The PDK used here is IHP SG13G2 with a modified .lib file: the timing, capacitance and power values were changed, while the .lef, .gds and wire RC files are unchanged. All results below are for the modified .lib, and differ from what the original PDK gives.

[config.mk]
export PLATFORM = ihp-sg13g2
export DESIGN_NAME = instr_fetch_mem_flat
export DESIGN_NICKNAME = d
export VERILOG_FILES = /design/src/rtl/instr_fetch_mem_if.sv /design/src/rtl/instr_fetch_mem.sv /design/src/flat_wrapper.sv
export SDC_FILE = /design/constraint.sdc
export NUM_CORES = 1
export LEC_CHECK = 0
export ABC_AREA = 1
export BUFFER_PORTS_ARGS = -buffer_cell sg13g2_buf_4
export CORE_MARGIN = 20
export CORE_UTILIZATION = 50
export DETAILED_ROUTE_END_ITERATION = 8
export GPL_ROUTABILITY_DRIVEN = 1
export LIB_FILES = /design/modified/sg13g2_stdcell_typ_1p20V_25C.lib
export PLACE_DENSITY_LB_ADDON = 0.05
export SLEW_MARGIN = 10
export SYNTH_ARGS = -nofsm -noshare
export SYNTH_HDL_FRONTEND = slang
export SYNTH_SLANG_ARGS = --single-unit
[constraint.sdc]
create_clock -name clk -period 2.29 [get_ports clk]
set_input_delay 0.1145 -clock clk [delete_from_list [all_inputs] [get_ports clk]]
set_output_delay 0.1145 -clock clk [all_outputs]
set_load 0.01 [all_outputs]
[src/rtl/instr_fetch_mem_if.sv]
// Fetch and program-load bus between the PC/fetch stage (master) and the
// instruction memory (slave). Widths must match the memory's DATA_W/ADDR_W.
interface instr_fetch_mem_if #(
  parameter int DATA_W = 16,
  parameter int ADDR_W = 8
);
  // fetch request / response
  logic              fetch_req;
  logic [ADDR_W-1:0] fetch_addr;
  logic              fetch_ready;
  logic              instr_valid;
  logic [DATA_W-1:0] instr;
  logic [DATA_W-1:0] instr_next;
  logic              fetch_fault;

  // streaming program load
  logic              load_start;
  logic              load_valid;
  logic              load_last;
  logic [DATA_W-1:0] load_data;
  logic              load_ready;
  logic              load_done;
  logic              load_trunc;
  logic [ADDR_W:0]   prog_len;

  modport master (
    output fetch_req, fetch_addr,
    output load_start, load_valid, load_last, load_data,
    input  fetch_ready, instr_valid, instr, instr_next, fetch_fault,
    input  load_ready, load_done, load_trunc, prog_len
  );

  modport slave (
    input  fetch_req, fetch_addr,
    input  load_start, load_valid, load_last, load_data,
    output fetch_ready, instr_valid, instr, instr_next, fetch_fault,
    output load_ready, load_done, load_trunc, prog_len
  );
endinterface

[src/rtl/instr_fetch_mem.sv]
// Loadable instruction memory with a one-cycle registered fetch port that
// returns the word at the PC and the following word (lookahead). Words at or
// beyond the loaded program length read as NOP_WORD and flag a fault.
// Fetches are only accepted in S_RUN and writes only happen in S_LOAD, so the
// array never sees a read and a write in the same cycle.
module instr_fetch_mem #(
  parameter int                DATA_W   = 16,
  parameter int                ADDR_W   = 8,
  parameter int                DEPTH    = 32,
  parameter logic [DATA_W-1:0] NOP_WORD = DATA_W'(16'h0000)
) (
  input logic              clk,
  input logic              rst_n,
  instr_fetch_mem_if.slave bus
);

  localparam int                IDX_W    = (DEPTH > 1) ? $clog2(DEPTH) : 1;
  localparam logic [ADDR_W-1:0] LAST_PTR = ADDR_W'(DEPTH - 1);

  typedef enum logic {
    S_RUN  = 1'b0,
    S_LOAD = 1'b1
  } state_t;

  // Select the stored word only when it lies inside the loaded program.
  function automatic logic [DATA_W-1:0] sel_word(input logic hit,
                                                 input logic [DATA_W-1:0] word);
    return hit ? word : NOP_WORD;
  endfunction

  // Program array; intentionally not reset, prog_len masks stale contents.
  logic [DATA_W-1:0] r_mem [0:DEPTH-1];

  state_t            r_state;
  state_t            w_state_nxt;
  logic              w_fetch_ready;
  logic              w_load_ready;

  logic [ADDR_W-1:0] r_wr_ptr;
  logic [ADDR_W:0]   r_prog_len;
  logic              r_load_done;
  logic              r_load_trunc;

  logic              r_vld_p1;
  logic [DATA_W-1:0] r_instr_p1;
  logic [DATA_W-1:0] r_instr_next_p1;
  logic              r_fault_p1;

  logic              w_fetch_acc;
  logic              w_run_start;
  logic              w_load_restart;
  logic              w_load_wr;
  logic              w_load_exit;
  logic [ADDR_W:0]   w_ptr_inc;
  logic [ADDR_W:0]   w_addr_ext;
  logic [ADDR_W:0]   w_addr_inc;
  logic              w_hit0;
  logic              w_hit1;
  logic [DATA_W-1:0] w_word0;
  logic [DATA_W-1:0] w_word1;

  // Control decode. A load_start inside S_LOAD wins over load_valid, so a
  // restart cycle never writes.
  assign w_fetch_acc    = bus.fetch_req && w_fetch_ready;
  assign w_run_start    = (r_state == S_RUN) && bus.load_start;
  assign w_load_restart = (r_state == S_LOAD) && bus.load_start;
  assign w_load_wr      = (r_state == S_LOAD) && bus.load_valid && !bus.load_start;
  assign w_load_exit    = w_load_wr && (bus.load_last || (r_wr_ptr == LAST_PTR));
  assign w_ptr_inc      = {1'b0, r_wr_ptr} + (ADDR_W+1)'(1);

  // Read path. The lookahead address is formed one bit wider so the top
  // address does not wrap around to word 0. Both hits imply an in-array
  // index because prog_len never exceeds DEPTH.
  assign w_addr_ext = {1'b0, bus.fetch_addr};
  assign w_addr_inc = w_addr_ext + (ADDR_W+1)'(1);
  assign w_hit0     = (w_addr_ext < r_prog_len);
  assign w_hit1     = (w_addr_inc < r_prog_len);
  assign w_word0    = r_mem[bus.fetch_addr[IDX_W-1:0]];
  assign w_word1    = r_mem[w_addr_inc[IDX_W-1:0]];

  // State register.
  always_ff @(posedge clk or negedge rst_n) begin
    if (!rst_n) begin
      r_state <= S_RUN;
    end else begin
      r_state <= w_state_nxt;
    end
  end

  // Next-state: enter load on load_start, leave on last word or full array.
  always_comb begin
    w_state_nxt = r_state;
    case (r_state)
      S_RUN:   if (bus.load_start) w_state_nxt = S_LOAD;
      S_LOAD:  if (w_load_exit)    w_state_nxt = S_RUN;
      default: w_state_nxt = S_RUN;
    endcase
  end

  // State outputs: the two ports are mutually exclusive.
  always_comb begin
    w_fetch_ready = 1'b0;
    w_load_ready  = 1'b0;
    case (r_state)
      S_RUN:   w_fetch_ready = 1'b1;
      S_LOAD:  w_load_ready  = 1'b1;
      default: w_fetch_ready = 1'b1;
    endcase
  end

  // Load bookkeeping: write pointer, program length and completion pulses.
  always_ff @(posedge clk or negedge rst_n) begin
    if (!rst_n) begin
      r_wr_ptr     <= '0;
      r_prog_len   <= '0;
      r_load_done  <= 1'b0;
      r_load_trunc <= 1'b0;
    end else begin
      if (w_run_start || w_load_restart) begin
        r_wr_ptr   <= '0;
        r_prog_len <= '0;
      end else if (w_load_wr) begin
        r_wr_ptr   <= w_ptr_inc[ADDR_W-1:0];
        r_prog_len <= w_ptr_inc;
      end
      r_load_done  <= w_load_exit;
      r_load_trunc <= w_load_exit && !bus.load_last;
    end
  end

  // Array write port, one word per accepted load beat.
  always_ff @(posedge clk) begin
    if (w_load_wr) begin
      r_mem[r_wr_ptr[IDX_W-1:0]] <= bus.load_data;
    end
  end

  // ---- stage p0 -> p1: address in, registered response out ----
  // Response registers; data holds between fetches.
  always_ff @(posedge clk or negedge rst_n) begin
    if (!rst_n) begin
      r_vld_p1        <= 1'b0;
      r_instr_p1      <= NOP_WORD;
      r_instr_next_p1 <= NOP_WORD;
      r_fault_p1      <= 1'b0;
    end else begin
      r_vld_p1 <= w_fetch_acc;
      if (w_fetch_acc) begin
        r_instr_p1      <= sel_word(w_hit0, w_word0);
        r_instr_next_p1 <= sel_word(w_hit1, w_word1);
        r_fault_p1      <= !w_hit0;
      end
    end
  end

  assign bus.fetch_ready = w_fetch_ready;
  assign bus.instr_valid = r_vld_p1;
  assign bus.instr       = r_instr_p1;
  assign bus.instr_next  = r_instr_next_p1;
  assign bus.fetch_fault = r_fault_p1;
  assign bus.load_ready  = w_load_ready;
  assign bus.load_done   = r_load_done;
  assign bus.load_trunc  = r_load_trunc;
  assign bus.prog_len    = r_prog_len;

endmodule

[src/flat_wrapper.sv]
// flat-port wrapper written by rule: the top's interface ports become plain ports
module instr_fetch_mem_flat 
#(
  parameter int                DATA_W   = 16,
  parameter int                ADDR_W   = 8,
  parameter int                DEPTH    = 32,
  parameter logic [DATA_W-1:0] NOP_WORD = DATA_W'(16'h0000)
)
  (clk, rst_n, bus_fetch_req, bus_fetch_addr, bus_load_start, bus_load_valid, bus_load_last, bus_load_data, bus_fetch_ready, bus_instr_valid, bus_instr, bus_instr_next, bus_fetch_fault, bus_load_ready, bus_load_done, bus_load_trunc, bus_prog_len);
  instr_fetch_mem_if #(.DATA_W(DATA_W), .ADDR_W(ADDR_W)) bus_i ();
  input logic clk;
  input logic rst_n;
  input wire logic [$bits(bus_i.fetch_req)-1:0] bus_fetch_req;
  input wire logic [$bits(bus_i.fetch_addr)-1:0] bus_fetch_addr;
  input wire logic [$bits(bus_i.load_start)-1:0] bus_load_start;
  input wire logic [$bits(bus_i.load_valid)-1:0] bus_load_valid;
  input wire logic [$bits(bus_i.load_last)-1:0] bus_load_last;
  input wire logic [$bits(bus_i.load_data)-1:0] bus_load_data;
  output wire logic [$bits(bus_i.fetch_ready)-1:0] bus_fetch_ready;
  output wire logic [$bits(bus_i.instr_valid)-1:0] bus_instr_valid;
  output wire logic [$bits(bus_i.instr)-1:0] bus_instr;
  output wire logic [$bits(bus_i.instr_next)-1:0] bus_instr_next;
  output wire logic [$bits(bus_i.fetch_fault)-1:0] bus_fetch_fault;
  output wire logic [$bits(bus_i.load_ready)-1:0] bus_load_ready;
  output wire logic [$bits(bus_i.load_done)-1:0] bus_load_done;
  output wire logic [$bits(bus_i.load_trunc)-1:0] bus_load_trunc;
  output wire logic [$bits(bus_i.prog_len)-1:0] bus_prog_len;
  assign bus_i.fetch_req = bus_fetch_req;
  assign bus_i.fetch_addr = bus_fetch_addr;
  assign bus_i.load_start = bus_load_start;
  assign bus_i.load_valid = bus_load_valid;
  assign bus_i.load_last = bus_load_last;
  assign bus_i.load_data = bus_load_data;
  assign bus_fetch_ready = bus_i.fetch_ready;
  assign bus_instr_valid = bus_i.instr_valid;
  assign bus_instr = bus_i.instr;
  assign bus_instr_next = bus_i.instr_next;
  assign bus_fetch_fault = bus_i.fetch_fault;
  assign bus_load_ready = bus_i.load_ready;
  assign bus_load_done = bus_i.load_done;
  assign bus_load_trunc = bus_i.load_trunc;
  assign bus_prog_len = bus_i.prog_len;
  instr_fetch_mem #(.DATA_W(DATA_W), .ADDR_W(ADDR_W), .DEPTH(DEPTH), .NOP_WORD(NOP_WORD)) u_core (.clk(clk), .rst_n(rst_n), .bus(bus_i));
endmodule
[ihp-sg13g2_excerpts/config.mk]
# From ihp-sg13g2/config.mk (excerpt)
# The design's config.mk overrides what is set with ?=.
export DONT_USE_CELLS += \
sg13g2_lgcp_1 \
sg13g2_sighold \
sg13g2_slgcp_1 \
sg13g2_dfrbp_2
export CORE_MARGIN ?= 17.5
export PLACE_DENSITY ?= 0.65
export MIN_ROUTING_LAYER    ?= Metal2
export MAX_ROUTING_LAYER    ?= Metal5
[ihp-sg13g2_excerpts/tech.lef]
# From ihp-sg13g2/lef/sg13g2_tech.lef (excerpt)
LAYER Metal1
  TYPE ROUTING ;
  DIRECTION HORIZONTAL ;
  PITCH 0.42 ;
  WIDTH 0.16 ;
END Metal1
LAYER Metal2
  TYPE ROUTING ;
  DIRECTION VERTICAL ;
  PITCH 0.48 ;
  WIDTH 0.20 ;
END Metal2
LAYER Metal3
  TYPE ROUTING ;
  DIRECTION HORIZONTAL ;
  PITCH 0.42 ;
  WIDTH 0.20 ;
END Metal3
LAYER Metal4
  TYPE ROUTING ;
  DIRECTION VERTICAL ;
  PITCH 0.48 ;
  WIDTH 0.20 ;
END Metal4
LAYER Metal5
  TYPE ROUTING ;
  DIRECTION HORIZONTAL ;
  PITCH 0.42 ;
  WIDTH 0.20 ;
END Metal5
# From ihp-sg13g2/lef/sg13g2_stdcell.lef (excerpt)
SITE CoreSite
  CLASS CORE ;
  SIZE 0.48 BY 3.78 ;
END CoreSite
[ihp-sg13g2_excerpts/setRC.tcl]
# From ihp-sg13g2/setRC.tcl (excerpt)
# Resistance in kohm and capacitance in pF, per um of wire. Final timing uses extracted values instead.
set_layer_rc -layer Metal2 -resistance 2.53519E-03 -capacitance 1.69121E-04
set_layer_rc -layer Metal3 -resistance 1.54329E-03 -capacitance 1.82832E-04
set_layer_rc -layer Metal4 -resistance 6.31424E-04 -capacitance 1.66454E-04
set_layer_rc -layer Metal5 -resistance 6.84051E-04 -capacitance 8.57431E-05
set_wire_rc -signal -resistance 2.07259E-03 -capacitance 1.73072E-04
set_wire_rc -clock -resistance 2.48603E-03 -capacitance 1.44812E-04
[ihp-sg13g2_excerpts/modified/cells.lib]
/* modified .lib: these are not the original PDK's values */
/* An excerpt, not the whole library; the values are the modified ones that the flow read. Cells:
   for some kinds of gate, the type with the most instances after synthesis (run 1). It also covers
   part of the worst setup path after layout (run 1). Delay tables are given for some arcs of that
   path, cut to the rows and columns near its slews and loads. Of an arc's conditions, only those
   that set its delay on the path are kept. The other tables are samples, cut to their first index
   points. Other cells, attributes and tables are omitted. */
/* /design/modified/sg13g2_stdcell_typ_1p20V_25C.lib (modified) */
library (sg13g2_stdcell_typ_1p20V_25C) {
  delay_model : table_lookup;
  capacitive_load_unit (1,pf);
  leakage_power_unit : "1pW";
  time_unit : "1ns";
  voltage_unit : "1V";
  nom_voltage : 1.2;
  power_lut_template (POWER_7x7ds1) {
    variable_1 : input_transition_time;
    variable_2 : total_output_net_capacitance;
  }
  lu_table_template (TIMING_DELAY_7x7ds1) {
    variable_1 : input_net_transition;
    variable_2 : total_output_net_capacitance;
  }
  power_lut_template (passive_POWER_7x1ds1) {
    variable_1 : input_transition_time;
  }
  cell (sg13g2_a21oi_1) {
    area : 9.072;
    cell_leakage_power : 82.4234;
    pin (Y) {
      direction : "output";
      function : "!((A1*A2)+B1)";
      timing () {
        related_pin : "B1";
        timing_sense : negative_unate;
        timing_type : combinational;
        when : "(A1 * !A2)";
        cell_rise (TIMING_DELAY_7x7ds1) {
          index_1 ("0.0186, 0.0966");
          index_2 ("0.001, 0.0234, 0.039");
          values ( \
            "0.0323038, 0.129854, 0.195976", \
            "0.0521762, 0.155577, 0.22188" \
          );
        }
      }
      internal_power () {
        related_pin : "B1";
        rise_power (POWER_7x7ds1) {
          index_1 ("0.0186, 0.0966");
          index_2 ("0.001, 0.0234, 0.039");
          values ( \
            "0.00233707, 0.00280336, 0.00276035", \
            "0.00227512, 0.00254401, 0.00259406" \
          );
        }
      }
    }
    pin (A1) {
      direction : "input";
      capacitance : 0.00322489;
      rise_capacitance : 0.00319493;
      fall_capacitance : 0.00325485;
    }
    pin (A2) {
      direction : "input";
      capacitance : 0.00326295;
      rise_capacitance : 0.00331253;
      fall_capacitance : 0.00321338;
    }
    pin (B1) {
      direction : "input";
      capacitance : 0.00307977;
      rise_capacitance : 0.00315522;
      fall_capacitance : 0.00300434;
    }
  }
  cell (sg13g2_and2_1) {
    area : 9.072;
    cell_leakage_power : 103.208;
    pin (X) {
      direction : "output";
      function : "(A*B)";
      timing () {
        related_pin : "A";
        timing_sense : positive_unate;
        timing_type : combinational;
        cell_rise (TIMING_DELAY_7x7ds1) {
          index_1 ("0.0966, 0.174, 0.3294");
          index_2 ("0.039, 0.0648");
          values ( \
            "0.137717, 0.184378", \
            "0.152131, 0.198797", \
            "0.173274, 0.219699" \
          );
        }
      }
    }
    pin (A) {
      direction : "input";
      capacitance : 0.00302565;
      rise_capacitance : 0.0030278;
      fall_capacitance : 0.00302348;
    }
    pin (B) {
      direction : "input";
      capacitance : 0.00301798;
      rise_capacitance : 0.0030815;
      fall_capacitance : 0.00295446;
    }
  }
  cell (sg13g2_buf_1) {
    area : 7.2576;
    pin (X) {
      direction : "output";
      function : "A";
      timing () {
        related_pin : "A";
        timing_sense : positive_unate;
        timing_type : combinational;
        cell_rise (TIMING_DELAY_7x7ds1) {
          index_1 ("0.0966, 0.174");
          index_2 ("0.001, 0.0234, 0.039, 0.0648, 0.108, 0.18");
          values ( \
            "0.0622307, 0.111921, 0.144656, 0.198517, 0.288768, 0.438882", \
            "0.077841, 0.128084, 0.160757, 0.214709, 0.304839, 0.45518" \
          );
        }
      }
    }
    pin (A) {
      direction : "input";
      capacitance : 0.00312348;
      rise_capacitance : 0.00316397;
      fall_capacitance : 0.00308299;
    }
  }
  cell (sg13g2_buf_2) {
    area : 9.072;
    cell_leakage_power : 177.914;
    pin (X) {
      direction : "output";
      function : "A";
    }
    pin (A) {
      direction : "input";
      capacitance : 0.00361458;
      rise_capacitance : 0.00367494;
      fall_capacitance : 0.00355422;
    }
  }
  cell (sg13g2_dfrbpq_1) {
    area : 48.9888;
    cell_leakage_power : 367.572;
    pin (Q) {
      direction : "output";
      function : "IQ";
      timing () {
        related_pin : "CLK";
        timing_sense : non_unate;
        timing_type : rising_edge;
        cell_rise (TIMING_DELAY_7x7ds1) {
          index_1 ("0.0186, 0.0966");
          index_2 ("0.001, 0.0234");
          values ( \
            "0.159438, 0.225987", \
            "0.197761, 0.264896" \
          );
        }
      }
    }
    pin (CLK) {
      direction : "input";
      capacitance : 0.00282507;
      rise_capacitance : 0.00302874;
      fall_capacitance : 0.00258746;
      internal_power () {
        rise_power (passive_POWER_7x1ds1) {
          index_1 ("0.0186, 0.0966, 0.174");
          values ( \
            "0.00972118, 0.00938124, 0.00940447" \
          );
        }
      }
    }
    pin (D) {
      direction : "input";
      capacitance : 0.00144801;
      rise_capacitance : 0.00143772;
      fall_capacitance : 0.00145831;
    }
    pin (RESET_B) {
      direction : "input";
      capacitance : 0.00518839;
      rise_capacitance : 0.00519852;
      fall_capacitance : 0.00517995;
    }
    ff (IQ,IQN) {
      clear : "RESET_B'";
      clocked_on : "CLK";
      next_state : "D";
    }
  }
  cell (sg13g2_inv_1) {
    area : 5.4432;
    cell_leakage_power : 52.2927;
    pin (Y) {
      direction : "output";
      function : "!(A)";
      timing () {
        related_pin : "A";
        timing_sense : negative_unate;
        timing_type : combinational;
        cell_rise (TIMING_DELAY_7x7ds1) {
          index_1 ("0.0186, 0.0966, 0.174");
          index_2 ("0.001, 0.0234");
          values ( \
            "0.0207703, 0.0857459", \
            "0.0402317, 0.128653", \
            "0.0499539, 0.16264" \
          );
        }
      }
    }
    pin (A) {
      direction : "input";
      capacitance : 0.00361299;
      rise_capacitance : 0.00367819;
      fall_capacitance : 0.00354779;
    }
  }
  cell (sg13g2_nand2_1) {
    area : 7.2576;
    cell_leakage_power : 63.3716;
    pin (Y) {
      direction : "output";
      function : "!(A*B)";
    }
    pin (A) {
      direction : "input";
      capacitance : 0.00352083;
      rise_capacitance : 0.00357172;
      fall_capacitance : 0.00346995;
    }
    pin (B) {
      direction : "input";
      capacitance : 0.00363331;
      rise_capacitance : 0.00377716;
      fall_capacitance : 0.00348944;
    }
  }
  cell (sg13g2_nand2_2) {
    area : 10.8864;
    pin (Y) {
      direction : "output";
      function : "!(A*B)";
      timing () {
        related_pin : "A";
        timing_sense : negative_unate;
        timing_type : combinational;
        cell_fall (TIMING_DELAY_7x7ds1) {
          index_1 ("0.0186, 0.0966");
          index_2 ("0.001, 0.0468");
          values ( \
            "0.0310901, 0.143905", \
            "0.0545039, 0.190271" \
          );
        }
      }
    }
    pin (A) {
      direction : "input";
      capacitance : 0.00682178;
      rise_capacitance : 0.00693475;
      fall_capacitance : 0.00670882;
    }
    pin (B) {
      direction : "input";
      capacitance : 0.00697002;
      rise_capacitance : 0.00726182;
      fall_capacitance : 0.00667822;
    }
  }
  cell (sg13g2_nor2_1) {
    area : 7.2576;
    cell_leakage_power : 76.2896;
    pin (Y) {
      direction : "output";
      function : "!(A+B)";
      timing () {
        related_pin : "B";
        timing_sense : negative_unate;
        timing_type : combinational;
        cell_rise (TIMING_DELAY_7x7ds1) {
          index_1 ("0.0186, 0.0966, 0.174");
          index_2 ("0.001, 0.0234, 0.039");
          values ( \
            "0.0386336, 0.182994, 0.281195", \
            "0.0635669, 0.221475, 0.319785", \
            "0.0770349, 0.257729, 0.357443" \
          );
        }
      }
      internal_power () {
        related_pin : "B";
        rise_power (POWER_7x7ds1) {
          index_1 ("0.0186, 0.0966, 0.174");
          index_2 ("0.001, 0.0234");
          values ( \
            "0.00199674, 0.00237021", \
            "0.00192217, 0.00214379", \
            "0.00205991, 0.00212402" \
          );
        }
      }
    }
    pin (A) {
      direction : "input";
      capacitance : 0.00349678;
      rise_capacitance : 0.00346401;
      fall_capacitance : 0.00352956;
    }
    pin (B) {
      direction : "input";
      capacitance : 0.00335692;
      rise_capacitance : 0.00344169;
      fall_capacitance : 0.00327214;
    }
  }
  cell (sg13g2_o21ai_1) {
    area : 9.072;
    cell_leakage_power : 68.3856;
    pin (Y) {
      direction : "output";
      function : "!((A1+A2)*B1)";
      timing () {
        related_pin : "A1";
        timing_sense : negative_unate;
        timing_type : combinational;
        cell_rise (TIMING_DELAY_7x7ds1) {
          index_1 ("0.0186, 0.0966");
          index_2 ("0.001, 0.0234, 0.039");
          values ( \
            "0.0735256, 0.24599, 0.364082", \
            "0.104883, 0.281635, 0.400039" \
          );
        }
      }
    }
    pin (A1) {
      direction : "input";
      capacitance : 0.0032704;
      rise_capacitance : 0.00336025;
      fall_capacitance : 0.00318055;
    }
    pin (A2) {
      direction : "input";
      capacitance : 0.00324038;
      rise_capacitance : 0.00342171;
      fall_capacitance : 0.00305905;
    }
    pin (B1) {
      direction : "input";
      capacitance : 0.00311334;
      rise_capacitance : 0.00320063;
      fall_capacitance : 0.00302605;
    }
  }
  cell (sg13g2_or2_1) {
    area : 9.072;
    cell_leakage_power : 105.703;
    pin (X) {
      direction : "output";
      function : "(A+B)";
      timing () {
        related_pin : "A";
        timing_sense : positive_unate;
        timing_type : combinational;
        cell_rise (TIMING_DELAY_7x7ds1) {
          index_1 ("0.0186, 0.0966");
          index_2 ("0.001, 0.0234");
          values ( \
            "0.0411477, 0.0893089", \
            "0.0682772, 0.11682" \
          );
        }
      }
    }
    pin (A) {
      direction : "input";
      capacitance : 0.00246875;
      rise_capacitance : 0.0024593;
      fall_capacitance : 0.00247819;
    }
    pin (B) {
      direction : "input";
      capacitance : 0.00229712;
      rise_capacitance : 0.00234896;
      fall_capacitance : 0.00224527;
    }
  }
  cell (sg13g2_tiehi) {
    area : 7.2576;
    cell_leakage_power : 34.259;
    pin (L_HI) {
      direction : "output";
      function : "1";
    }
  }
  cell (sg13g2_xnor2_1) {
    area : 14.5152;
    cell_leakage_power : 188.924;
    pin (Y) {
      direction : "output";
      function : "!(A^B)";
      timing () {
        related_pin : "A";
        timing_sense : non_unate;
        timing_type : combinational;
        cell_rise (TIMING_DELAY_7x7ds1) {
          index_1 ("0.0186, 0.0966, 0.174");
          index_2 ("0.001, 0.0234");
          values ( \
            "0.0549401, 0.188279", \
            "0.0827572, 0.220769", \
            "0.100038, 0.248831" \
          );
        }
      }
    }
    pin (A) {
      direction : "input";
      capacitance : 0.00725211;
      rise_capacitance : 0.00729492;
      fall_capacitance : 0.00720929;
    }
    pin (B) {
      direction : "input";
      capacitance : 0.00656392;
      rise_capacitance : 0.0065914;
      fall_capacitance : 0.00653644;
    }
  }
}
Results with the modified .lib:
After elaboration in Yosys (flattened, before gate mapping):

Memories as Yosys holds them, arrays and structs flattened.
Cells that the tools add are included.

* bitwise logic cells: 1
* magnitude comparators: 2
* multiplexer cells: 13
* add/subtract/negate cells: 2
* reductions and logical operators: 13
* eq/ne operators: 1

Operators with widths (count)
* two-way mux 16 bit: 2
* adder 8 x 1 -> 9 bit (second input constant): 2
* two-way mux 9 bit: 2
* two-way mux 8 bit: 2
* less-than comparator 8 x 9 -> 1 bit: 1
* less-than comparator 9 bit: 1
* == test 8 x 5 -> 1 bit (second input constant): 1
* logical AND 1 bit: 7
* two-way mux 1 bit: 6
* logical NOT 1 bit: 3
* logical OR 1 bit: 2
* case mux 1 bit (2 select lines): 1
* nonzero test 2 bit: 1
* NOT 1 bit: 1

* register bits: 54
* bits in writable memories: 512
* word-level logic and storage cells: 42
* memories: 1
* output and inout port bits: 47
* input port bits: 30

Memory list
* u_core.r_mem: depth 32, width 16, rd ports 2, clocked after Yosys merged registers in 0, write ports 1, RTL line instr_fetch_mem.sv:32 `logic [DATA_W-1:0] r_mem [0:DEPTH-1];`

Logic depth before layout (Yosys ltp):

Gate-level depths: netlist (run 1).

* depth after elaboration: 5
* mapped depth: 16
* mapped depth without buffers: 12

Worst setup path before layout (run 1):

OpenSTA, ideal clock, no wires.

* path kind: reg2reg
* from: reg u_core.bus.prog_len[0] (netlist name)
* to: reg u_core.r_prog_len[7] (netlist: u_core.bus.prog_len[7])
* data required time: 2.166 ns
* period minus slack after synthesis: 1.283 ns
* data arrival time: 1.159 ns
* buffers on the path: 0
* cell stages (with the launch flop): 12
* setup slack: 1.007 ns
* setup time: 0.124 ns
* cell sequence: dfrbpq_1 > inv_16 > nor2_2 > inv_4 > nor3_2 > nand3_1 > nor2_2 > nand2_2 > inv_4 > a21oi_1 > inv_2 > a21oi_1

RTL lines
* end signal, assigned: RTL line instr_fetch_mem.sv:124 `r_prog_len <= w_ptr_inc;`
* end, declared: RTL line instr_fetch_mem.sv:40 `logic [ADDR_W:0] r_prog_len;`

Worst setup path in the final report (run 1):

* from: reg u_core.r_state
* to: mem u_core.r_mem[14][14]

* cells in the longest elaborated chain, start to end: 4

Ends and longest elaborated chain
* start, declared: RTL line instr_fetch_mem.sv:34 `state_t r_state;`
* start signal, assigned: RTL line instr_fetch_mem.sv:86 `r_state <= w_state_nxt;`
* logical AND 1 bit (2 in series): RTL line instr_fetch_mem.sv:67 `assign w_load_wr = (r_state == S_LOAD) && bus.load_valid && !bus.load_start;`
* two-way mux 1 bit: RTL line instr_fetch_mem.sv:133 `if (w_load_wr) begin`
* two-way mux 1 bit (implied by the code): RTL line instr_fetch_mem.sv:134 `r_mem[r_wr_ptr[IDX_W-1:0]] <= bus.load_data;`
* end, declared: RTL line instr_fetch_mem.sv:32

No other way between the ends.

Use of the excerpt's cells after synthesis (run 1):

Cells by type
* a21oi_1: count 791, area of all instances 7176.0 um2
* dfrbpq_1: count 558, area of all instances 27335.8 um2
* nor2_1: count 537, area of all instances 3897.3 um2
* buf_2: count 143, area of all instances 1297.3 um2
* nand2_1: count 138, area of all instances 1001.5 um2
* and2_1: count 136, area of all instances 1233.8 um2
* buf_1: count 95, area of all instances 689.5 um2
* inv_1: count 70, area of all instances 381.0 um2
* o21ai_1: count 27, area of all instances 244.9 um2
* or2_1: count 22, area of all instances 199.6 um2
* nand2_2: count 3, area of all instances 32.7 um2
* xnor2_1: count 1, area of all instances 14.5 um2
* tiehi: count 1, area of all instances 7.3 um2
* types not in the excerpt (22): count 789, area of all instances 9582.1 um2
* all cells: count 3311, area of all instances 53093.2 um2

Cell delays on the worst setup path of the routed design (run 1):

With extracted wires. A load is pins plus wire; the timer also models wire resistance, so a delay can differ from the table's value at that load.

* path kind: reg2reg
* launch clock arrival: 0.2794 ns

Arc by arc
* dfrbpq_1: arc CLK -> Q, edge in and out rise -> rise, wire delay to the input 0.0000 ns, input transition 0.0179 ns, output load 0.0191 pF, cell delay 0.2126 ns
* nand2_2: arc A -> Y, edge in and out rise -> fall, wire delay to the input 0.0002 ns, input transition 0.0867 ns, output load 0.0260 pF, cell delay 0.1236 ns
* nor2_1: arc B -> Y, edge in and out fall -> rise, wire delay to the input 0.0006 ns, input transition 0.1072 ns, output load 0.0126 pF, cell delay 0.1487 ns
* nand2_1: arc A -> Y, edge in and out rise -> fall, wire delay to the input 0.0001 ns, input transition 0.1430 ns, output load 0.0151 pF, cell delay 0.1569 ns
* nor2_1: arc B -> Y, edge in and out fall -> rise, wire delay to the input 0.0002 ns, input transition 0.1294 ns, output load 0.0106 pF, cell delay 0.1407 ns
* buf_1: arc A -> X, edge in and out rise -> rise, wire delay to the input 0.0002 ns, input transition 0.1272 ns, output load 0.0980 pF, cell delay 0.2713 ns
* and2_1: arc A -> X, edge in and out rise -> rise, wire delay to the input 0.0033 ns, input transition 0.3013 ns, output load 0.0573 pF, cell delay 0.2018 ns
* buf_1: arc A -> X, edge in and out rise -> rise, wire delay to the input 0.0002 ns, input transition 0.1554 ns, output load 0.0305 pF, cell delay 0.1387 ns
* buf_1: arc A -> X, edge in and out rise -> rise, wire delay to the input 0.0009 ns, input transition 0.0981 ns, output load 0.0602 pF, cell delay 0.1876 ns
* nor2_1: arc B -> Y, edge in and out rise -> fall, wire delay to the input 0.0032 ns, input transition 0.1871 ns, output load 0.0062 pF, cell delay 0.0868 ns
* a21oi_1: arc B1 -> Y, edge in and out fall -> rise, wire delay to the input 0.0001 ns, input transition 0.0597 ns, output load 0.0024 pF, cell delay 0.0489 ns

* data arrival time: 2.0058 ns
* data required time: 2.4401 ns
* setup slack: 0.4343 ns

Results with the modified .lib:
==> results of run 1 <==
cell usage in the layout (no fill, tap or decap), drive strengths merged, types with 27 or more instances in the layout:
cell	count
a21oi	792
buf	704
dfrbpq	558
nor2	543
tiehi	512
a22oi	425
nand2	141
and2	136
nand3	109
inv	83
a221oi	61
o21ai	27
logic make-up (layout without fill, tap and decap cells):
family | count (synthesis) | count (layout)
flip-flops | 558 | 558
AND/OR/NAND/NOR | 998 | 998
buffers and inverters | 446 | 790
other | 1 | 512
XOR/XNOR | 1 | 1
AO/OA/AOI/OAI | 1307 | 1307
worst reg2reg max path: stages, from the launching register on:
cell	delay, ns
dfrbpq_1	0.21
nand2_2	0.12
nor2_1	0.15
nand2_1	0.16
nor2_1	0.14
buf_1	0.27
and2_1	0.21
buf_1	0.14
buf_1	0.19
nor2_1	0.09
a21oi_1	0.05
layout make-up:
| type | count | share of cell area, % |
|---|---|---|
| inverter | 83 | 0.853 |
| sequential | 558 | 43.9 |
| clock buffer | 98 | 7.09 |
| timing repair buffer | 609 | 8.62 |
| multi-input combinational | 2306 | 33.6 |
| tie | 512 | 5.96 |
flip-flops by register name, indices dropped and copies added (netlist names):
register and cells:
u_core.bus.fetch_fault 1, u_core.bus.instr 16, u_core.bus.instr_next 16, u_core.bus.instr_valid 1, u_core.bus.load_done 1, u_core.bus.load_trunc 1
u_core.bus.prog_len 9, u_core.r_mem 512, u_core.r_state 1
worst max-delay path by stage:
| stage | from | to | slack, ns | depth (start not counted) |
|---|---|---|---|---|
| floorplan | u_core.bus.prog_len[0]$_DFFE_PN0P_ | u_core.bus.prog_len[7]$_DFFE_PN0P_ | 1.01 | 11 |
| global placement | bus_fetch_addr[2] | u_core.bus.instr[11]$_DFFE_PN0P_ | 0.50 | 11 |
| detailed placement | bus_fetch_addr[0] | u_core.bus.instr[1]$_DFFE_PN0P_ | 0.38 | 15 |
| CTS | u_core.r_state$_DFF_PN0_ | u_core.r_mem[14][14]$_DFFE_PP_ | 0.46 | 10 |
| global route | u_core.r_state$_DFF_PN0_ | u_core.r_mem[29][12]$_DFFE_PP_ | 0.29 | 10 |
| finish | u_core.r_state$_DFF_PN0_ | u_core.r_mem[14][14]$_DFFE_PP_ | 0.43 | 10 |
power breakdown:
group          switching (mW)  internal (mW)
combinational            1.15          0.505
sequential              0.289           12.2
clock                    3.54           7.10
synthesized netlist by cell type:
cell / instances
and3_2: 1
buf_2: 143
and3_1: 6
buf_8: 52
dfrbpq_1: 558
nand4_1: 19
nor2_2: 6
inv_16: 1
nand2b_1: 1
nor3_2: 2
inv_1: 70
or2_1: 22
a221oi_1: 61
or3_1: 2
buf_16: 1
nand2_2: 3
inv_2: 6
buf_1: 95
and4_1: 1
xnor2_1: 1
a21oi_1: 791
nor2_1: 537
and2_1: 136
o21ai_1: 27
inv_8: 1
tiehi: 1
a21oi_2: 1
nor3_1: 12
a22oi_1: 425
nand3_1: 109
inv_4: 5
buf_4: 72
nand3b_1: 3
nand2_1: 138
a21o_1: 2
routing by layer:
metal / track usage, % / vias to the layer above / share of wire [%]
Metal5: 0.547 / - / 1.5
Metal2: 32.5 / 13479 / 45
Metal1: - / 13392 / -
Metal3: 23.8 / 1364 / 46
Metal4: 0.989 / 95 / 6.9
through the flow:
| step | power [mW] | utilization [%] | setup slack (ns) |
|---|---|---|---|
| 2_1_floorplan | 13.4 | - | 1.01 |
| 3_3_place_gp | 14.1 | 55.3 | 0.503 |
| 5_1_grt | 25.3 | 59.6 | 0.291 |
| 3_5_place_dp | 14.1 | 55.3 | 0.383 |
| 4_1_cts | 24.7 | 59.6 | 0.458 |
| 6_report | 24.8 | 59.6 | 0.434 |
repair_timing:
action | 4_1_cts | 5_1_grt
hold buffers | 3 | 0
hold endpoints to repair | 11 | 0
setup buffers | 0 | 0
resized for setup | 0 | 0
==> results.toml, run 1 <==
[timing]
tns_ns = 0
max_slew_margin_pct = 81.3
worst_hold_slack_ns = 0.0604
fin_skew_ns = 0.0117
drv_slew = 0
hold_viol = 0
rsz0062_at_grt = "no"
fmax_mhz = 539
fin_crit_sh_pct = 81.0
drv_fanout = 1
timing.final.crit_period_ns = 1.86
worst_slew_pin_slew_ns = 0.470
finalSetupViolations = 0

[cells_and_area]
seq_area_um2 = 27300
antenna_cells = 0
design_area_um2 = 62300
nFillCells = 5511
syn2layout_area_growth_pct = 17.3
layout-drive-gt1-share_pct = 6.70
fin_cells = 4166
multi_input_area_um2 = 20900
final_nets = 4187

[floorplanning]
die_x_um = 366
initial_core_util_pct = 50.8
pin_count = 77
core_um2 = 105000
tap_cells = 0
rows = 85
dieArea_um2 = 134000
die_y_um = 366

[setup_path]
reg2reg_from = "u_core.r_state$_DFF_PN0_"
critPathTopFamily = "simple AND/OR/NAND/NOR gates"
cp_slowest_stage_delay_ns = 0.27
r2r_end = "u_core.r_mem[14][14]$_DFFE_PP_"
crit_buf_inv = 3
worstRegToRegCells = 10
path_max_fanout = 8
cp.arrival_ns = 2.01
crit_required_ns = 2.44
crit_slowest_cell = "buf_1"
r2r_slack_ns = 0.43
critical_path.endpoint_type = "flip-flop"
crit_path_start_kind = "flip-flop"
path_cells = "nand2_2, nor2_1, nand2_1, nor2_1, buf_1, and2_1, buf_1, buf_1, nor2_1, a21oi_1"
crit_type = "flip-flop to flip-flop"

[detailed_routing]
wl_um = 148000
ant_nets = 0
drtIter0Drc = 2104
vias_per_cell = 6.80
vias = 28330
wl_metal2_um = 67400
wire_per_inst_um = 35.6
wl_metal4_um = 10200
drt_drc_violations_left = 0
dr.pass1.iters = 5
dr_wl_metal3_um = 68600

[pwr]
peakVddDrop_mv = 12.7
p_leak_nw = 1940
powerDensity_nw_per_um2 = 398

[synth]
synth_cells = 3311
synthTopCellsByArea = "dfrbpq_1 (51%), a21oi_1 (14%), a22oi_1 (8.7%)"
yosys.area_share.simple_pct = 15.0
yosysTopAreaCell = "dfrbpq_1"
ys_warn_count = 1
synth_area_per_cell_um2 = 16.0
yosysTopAreaCellShare_pct = 51.5
synthXorXnorAreaFrac_pct = 0.0273
synth_compound_area_share_pct = 24.4
yosysSeqAreaShare_pct = 51.5
synthMuxAreaShare_pct = 0
synth_comb_area_leader = "compound AO/OA/AOI/OAI gates"
ys_ff_latch = 558
synth_cell_types = 35
netlist_area_um2 = 53100

[cts]
cts_tree = "done"
cts-buffers-inserted = 87
path_clk_slew_ns = 0.02
clkLatencyLatePin_ns = 0.28
root_buffer = "buf_16"
h-tree-depth = 4
cts_buffer_depth = 3
numClockSinks = 558

[status]
status = "finished, violations left"
violations = "max-fanout violations"

[flow_run]
maxCapViolations = 0

[min_path]
hold_class = "input port to flip-flop"
hold_end = "u_core.r_mem[0][2]$_DFFE_PP_"
hold_depth = 3
holdCritStartpoint = "bus_load_data[2]"

[placement]
dp_cells = 4065
hpwl_um = 117000
gp_congestion = 0.540
numPortBuffers = 76
placed_area_um2 = 57800

[global_routing]
grt_overflow = 0
track_usage_pct = 14.3
grt_pass1_wl_um = 214000
grt_antenna_before_repair = 2
grt_pass1_vias = 27173
grt_max_degree = 17
Note: power is estimated with default switching activity, not from simulation.
==> run 2, diff against run 1 <==
==> constraint.sdc (replaced) <==
create_clock -name clk -period 1.5 [get_ports clk]
set_input_delay 0.075 -clock clk [delete_from_list [all_inputs] [get_ports clk]]
set_output_delay 0.075 -clock clk [all_outputs]
set_load 0.01 [all_outputs]
Results with the modified .lib:
==> results.toml, run 2 (synthesized netlist as in run 1, its figures left out) <==
[cts]
path_clk_slew_ns = 0.02
root_buffer = "buf_16"
h-tree-depth = 4
numClockSinks = 558
cts_tree = "done"
cts-buffers-inserted = 87
clkLatencyLatePin_ns = 0.29
cts_buffer_depth = 3

[pwr]
powerDensity_nw_per_um2 = 586
p_leak_nw = 1910
p_sw_mw = 7.59
p_seq_share_pct = 50.2
peakVddDrop_mv = 15.9
p_int_mw = 30.4
power.share.combinational_pct = 7.1
p_clk_share_pct = 42.7
power_mw = 38.0
swShare_pct = 20.0

[detailed_routing]
wl_um = 149000
wire_per_inst_um = 34.7
drtIter0Drc = 2106
wl_metal4_um = 11400
vias_per_cell = 6.71
dr.pass1.iters = 5
dr_wl_metal3_um = 69800
wl_metal2_um = 67700
vias = 28820
drt_drc_violations_left = 0
ant_nets = 0

[global_routing]
grt_antenna_before_repair = 1
track_usage_pct = 14.2
grt_overflow = 0
grt_pass1_vias = 27696
grt_pass1_wl_um = 215000
grt_max_degree = 17

[status]
violations = "max-fanout violations"
status = "finished, violations left"

[timing]
rsz0062_at_grt = "no"
drv_fanout = 1
drv_slew = 0
fin_crit_sh_pct = 89.7
timing.final.ws_setup_ns = 0.154
worst_slew_pin_slew_ns = 0.448
timing.final.crit_period_ns = 1.35
fmax_mhz = 743
hold_viol = 0
max_slew_margin_pct = 82.1
fin_skew_ns = 0.0311
finalSetupViolations = 0
tns_ns = 0

[setup_path]
path_max_fanout = 5
path_cells = "buf_2, inv_16, nor2_2, inv_4, nor3_2, nand3_1, nor2_2, nand2_2, inv_4, a21oi_1, inv_2, a21oi_1"
crit_slowest_cell = "dfrbpq_1"
crit_required_ns = 1.66
critPathTopFamily = "simple AND/OR/NAND/NOR gates"
critical_path.endpoint_type = "flip-flop"
cp.arrival_ns = 1.51
crit_buf_inv = 5
cp_slowest_stage_delay_ns = 0.18
crit_type = "flip-flop to flip-flop"
crit_path_start_kind = "flip-flop"

[cells_and_area]
final_nets = 4319
largest_reg_flops = 512
syn2layout_area_growth_pct = 22.1
design_area_um2 = 64800
layout-drive-gt1-share_pct = 11.1
final_cell_mix = "a21oi_1 (791), dfrbpq_1 (555), nor2_1 (536), tiehi (512), a22oi_1 (425)"
final_util_pct = 62.0
antenna_cells = 0
final_common_cell = "a21oi_1"

[placement]
placed_area_um2 = 60300
hpwl_um = 117000
numPortBuffers = 76
gp_congestion = 0.562
place_ws_ns = -0.0175

[min_path]
hold_class = "input port to flip-flop"

[flow_run]
maxCapViolations = 0

[floorplanning]
die_y_um = 366
dieArea_um2 = 134000
core_um2 = 105000
pin_count = 77
die_x_um = 366
tap_cells = 0
initial_core_util_pct = 50.8
rows = 85
## run 2: cell types whose count changed in the layout (fill, tap and decap cells not counted), moves of 8 or more
cell    before  now
buf_8        9   80
buf_1      451  395
and2_2       0    8
buf_2       58  144
and2_1     136  128
buf_4       88  116
## run 2: power by group through the flow
stage | logic (mW) | clock network [mW] | registers (mW)
2_1_floorplan | 1.53 | 0 | 19.0
3_3_place_gp | 2.55 | 0 | 19.1
3_5_place_dp | 2.59 | 0 | 19.1
4_1_cts | 2.61 | 16.2 | 19.0
5_1_grt | 2.93 | 16.8 | 19.1
6_report | 2.69 | 16.2 | 19.1
## run 2: routing by layer
layer	vias up	track usage, %	part of all wire [%]
Metal1	13669	-	-
Metal2	13557	32.4	45
Metal3	1558	24.0	47
Metal4	36	1.32	7.7
Metal5	-	0	0.13
## run 2: tightest hold or removal path: stages
cell,delay [ns]
buf_4,0.05
inv_1,0.13
a21oi_1,0.07
## run 2: path summary, 6_finish.rpt
| check | startpoint | endpoint | slack (ns) | cells past startpoint |
|---|---|---|---|---|
| worst max-delay path | u_core.bus.prog_len[0]$_DFFE_PN0P_ | u_core.bus.prog_len[7]$_DFFE_PN0P_ | 0.15 | 12 |
| worst min-delay path | bus_load_data[14] | u_core.r_mem[18][14]$_DFFE_PP_ | 0.11 | 3 |
| worst max register to register | u_core.bus.prog_len[0]$_DFFE_PN0P_ | u_core.bus.prog_len[7]$_DFFE_PN0P_ | 0.15 | 12 |
| worst min register to register | u_core.bus.fetch_fault$_DFFE_PN0P_ | u_core.bus.fetch_fault$_DFFE_PN0P_ | 0.31 | 2 |
| max in group asynchronous | rst_n | u_core.bus.instr[6]$_DFFE_PN0P_ | 0.82 | 4 |
| min in group asynchronous | rst_n | u_core.bus.instr[15]$_DFFE_PN0P_ | 0.25 | 2 |
## run 2: area by class of cell
| class | count | area, µm² |
|---|---|---|
| clock buffers | 98 | 4410 |
| multi-input cells | 2306 | 21000 |
| tie cells | 512 | 3720 |
| inverters | 83 | 532 |
| repair buffers | 741 | 7870 |
| fillers | 5434 | 39700 |
| flip-flops and latches | 558 | 27300 |
## run 2: what timing repair did
item                       CTS  global route
resized for setup            0            24
setup endpoints to repair    0           308
hold buffers                 3             3
hold endpoints to repair     8             7
setup buffers                0             0
## run 2: per-stage QoR
stage / cells / hold WS (ns)
2_1_floorplan: 3822 / 0.137
3_3_place_gp: 4194 / 0.202
3_5_place_dp: 4194 / 0.202
4_1_cts: 4295 / 0.00837
5_1_grt: 4298 / 0.0451
6_report: 4298 / 0.108
==> run 3, diff against run 2 <==
--- a/config.mk
+++ b/config.mk
@@ -8,7 +8,7 @@
 export ABC_AREA = 1
 export BUFFER_PORTS_ARGS = -buffer_cell sg13g2_buf_4
 export CORE_MARGIN = 20
-export CORE_UTILIZATION = 50
+export CORE_UTILIZATION = 45
 export DETAILED_ROUTE_END_ITERATION = 8
 export GPL_ROUTABILITY_DRIVEN = 1
 export LIB_FILES = /design/modified/sg13g2_stdcell_typ_1p20V_25C.lib
Results with the modified .lib:
==> results.toml, run 3 (synthesized netlist as in run 1, its figures left out) <==
[placement]
gp_congestion = 0.521
dp_cells = 4201
hpwl_um = 120000
numPortBuffers = 76
place_ws_ns = -0.161
placed_area_um2 = 60600

[cells_and_area]
syn2layout_area_growth_pct = 22.6
layout-drive-gt1-share_pct = 11.9
final_cell_mix = "a21oi_1 (791), dfrbpq_1 (557), nor2_1 (536), tiehi (512), a22oi_1 (425)"
antenna_cells = 0
final_nets = 4324
final_common_cell = "a21oi_1"
design_area_um2 = 65100
fin_cells = 4303
largest_reg_flops = 512

[timing]
worst_hold_slack_ns = 0.0518
drv_fanout = 1
max_slew_margin_pct = 85.4
worst_slew_pin_slew_ns = 0.367
timing.final.ws_setup_ns = 0.0621
drv_slew = 0
fin_skew_ns = 0.0102
finalSetupViolations = 0
rsz0062_at_grt = "no"
timing.final.crit_period_ns = 1.44
fin_crit_sh_pct = 95.9
fmax_mhz = 695
hold_viol = 0

[setup_path]
cp_slowest_stage_delay_ns = 0.21
crit_start = "bus_fetch_addr[2]"
r2r_slack_ns = 0.14
cp.depth = 15
crit_buf_inv = 6
crit_slowest_cell = "buf_1"
endpoint = "u_core.bus.instr_next[6]$_DFFE_PN0P_"
crit_type = "input port to flip-flop"
critPathTopFamily = "buffers and inverters"
worstRegToRegCells = 6
r2r_end = "u_core.r_mem[18][6]$_DFFE_PP_"
path_cells = "buf_4, and3_1, a21oi_1, nor2_1, buf_2, buf_8, buf_1, buf_1, a21oi_1, a22oi_1, a21oi_1, nand2_1, buf_4, a21oi_1, or2_1"
reg2reg_from = "u_core.bus.prog_len[4]$_DFFE_PN0P_"
cp_common_cell = "a21oi_1"
cp.arrival_ns = 1.59
crit_path_start_kind = "input port"
crit_required_ns = 1.66
path_max_fanout = 8
critical_path.endpoint_type = "flip-flop"

[cts]
cts_buffer_depth = 3
cts-buffers-inserted = 87
clkLatencyLatePin_ns = 0.28
path_clk_slew_ns = 0.02
cts_tree = "done"
root_buffer = "buf_16"
h-tree-depth = 4
numClockSinks = 558

[detailed_routing]
wire_per_inst_um = 35.5
wl_um = 153000
wl_metal2_um = 69900
dr.pass1.iters = 5
wl_metal4_um = 9140
vias_per_cell = 6.60
dr_wl_metal3_um = 73100
vias = 28401
drt_drc_violations_left = 0
ant_nets = 0
drtIter0Drc = 2159

[pwr]
p_int_mw = 30.4
peakVddDrop_mv = 15.9
powerDensity_nw_per_um2 = 584
power.share.combinational_pct = 7.2
p_leak_nw = 2340
p_seq_share_pct = 50.1
p_sw_mw = 7.61
swShare_pct = 20.0
p_clk_share_pct = 42.7

[min_path]
hold_class = "input port to flip-flop"
hold_depth = 3

[floorplanning]
die_y_um = 384
die_x_um = 384
dieArea_um2 = 147000
core_um2 = 117000
rows = 90
pin_count = 77
initial_core_util_pct = 45.5
tap_cells = 0

[flow_run]
maxCapViolations = 0

[global_routing]
grt_overflow = 0
grt_pass1_wl_um = 222000
grt_antenna_before_repair = 0
track_usage_pct = 13.3
grt_pass1_vias = 28024
grt_max_degree = 17

[status]
violations = "max-fanout violations"
status = "finished, violations left"
[run 3: cell count changes in the layout (fill, tap and decap cells not counted), moves of 4 or more]
cell | before | now
and2_1 | 128 | 132
buf_8 | 80 | 91
buf_4 | 116 | 120
buf_1 | 395 | 363
and2_2 | 8 | 4
buf_2 | 144 | 167
[run 3: worst min-delay path by stage]
stage / from / to
floorplan: bus_load_last / u_core.bus.load_trunc$_DFF_PN0_
global placement: bus_load_last / u_core.bus.load_trunc$_DFF_PN0_
detailed placement: bus_load_last / u_core.bus.load_trunc$_DFF_PN0_
CTS: bus_load_data[14] / u_core.r_mem[0][14]$_DFFE_PP_
global route: bus_load_data[14] / u_core.r_mem[4][14]$_DFFE_PP_
finish: bus_load_data[14] / u_core.r_mem[4][14]$_DFFE_PP_
[run 3: power groups by stage]
stage	logic [mW]	clock network, mW	registers, mW
global placement	2.62	0	19.1
floorplan	1.53	0	19.0
detailed placement	2.67	0	19.1
global route	3.00	16.9	19.1
finish	2.75	16.2	19.0
CTS	2.69	16.3	19.0
[run 3: area by class of cell]
class | instances | area, µm²
Inverter | 83 | 532
Fill cell | 6478 | 51600
Multi-Input combinational cell | 2306 | 21000
Timing Repair Buffer | 746 | 8180
Clock buffer | 98 | 4410
Tie cell | 512 | 3720
Sequential cell | 558 | 27300
[run 3: repair_timing]
action | CTS | global route
gates cloned | 0 | 0
hold buffers | 4 | 0
setup endpoints to repair | 12 | 132
endpoints found under the hold margin | 12 | 0
setup buffers | 0 | 0
gates resized for setup | 1 | 7
[run 3: per-layer routing]
layer	up-vias	part of all wire (%)	track usage (%)
Metal1	13685	-	-
Metal3	1241	48	22.9
Metal5	-	0.51	0.124
Metal2	13409	46	29.9
Metal4	66	6.0	0.946
[run 3: stage by stage]
step | TNS [ns] | utilization [%] | power [mW]
6_report | 0 | 55.8 | 38.0
5_1_grt | 0 | 55.8 | 39.0
4_1_cts | 0 | 55.8 | 38.0
3_5_place_dp | -0.469 | 51.9 | 21.8
3_3_place_gp | -0.0483 | 51.9 | 21.7
2_1_floorplan | 0 | - | 20.5
[run 3: worst reg2reg max path, stage delays in order, from the launching register on]
cell      delay (ns)
dfrbpq_1        0.30
inv_4           0.12
nor3_1          0.28
and2_1          0.26
buf_2           0.15
nor2_1          0.05
a21oi_1         0.06
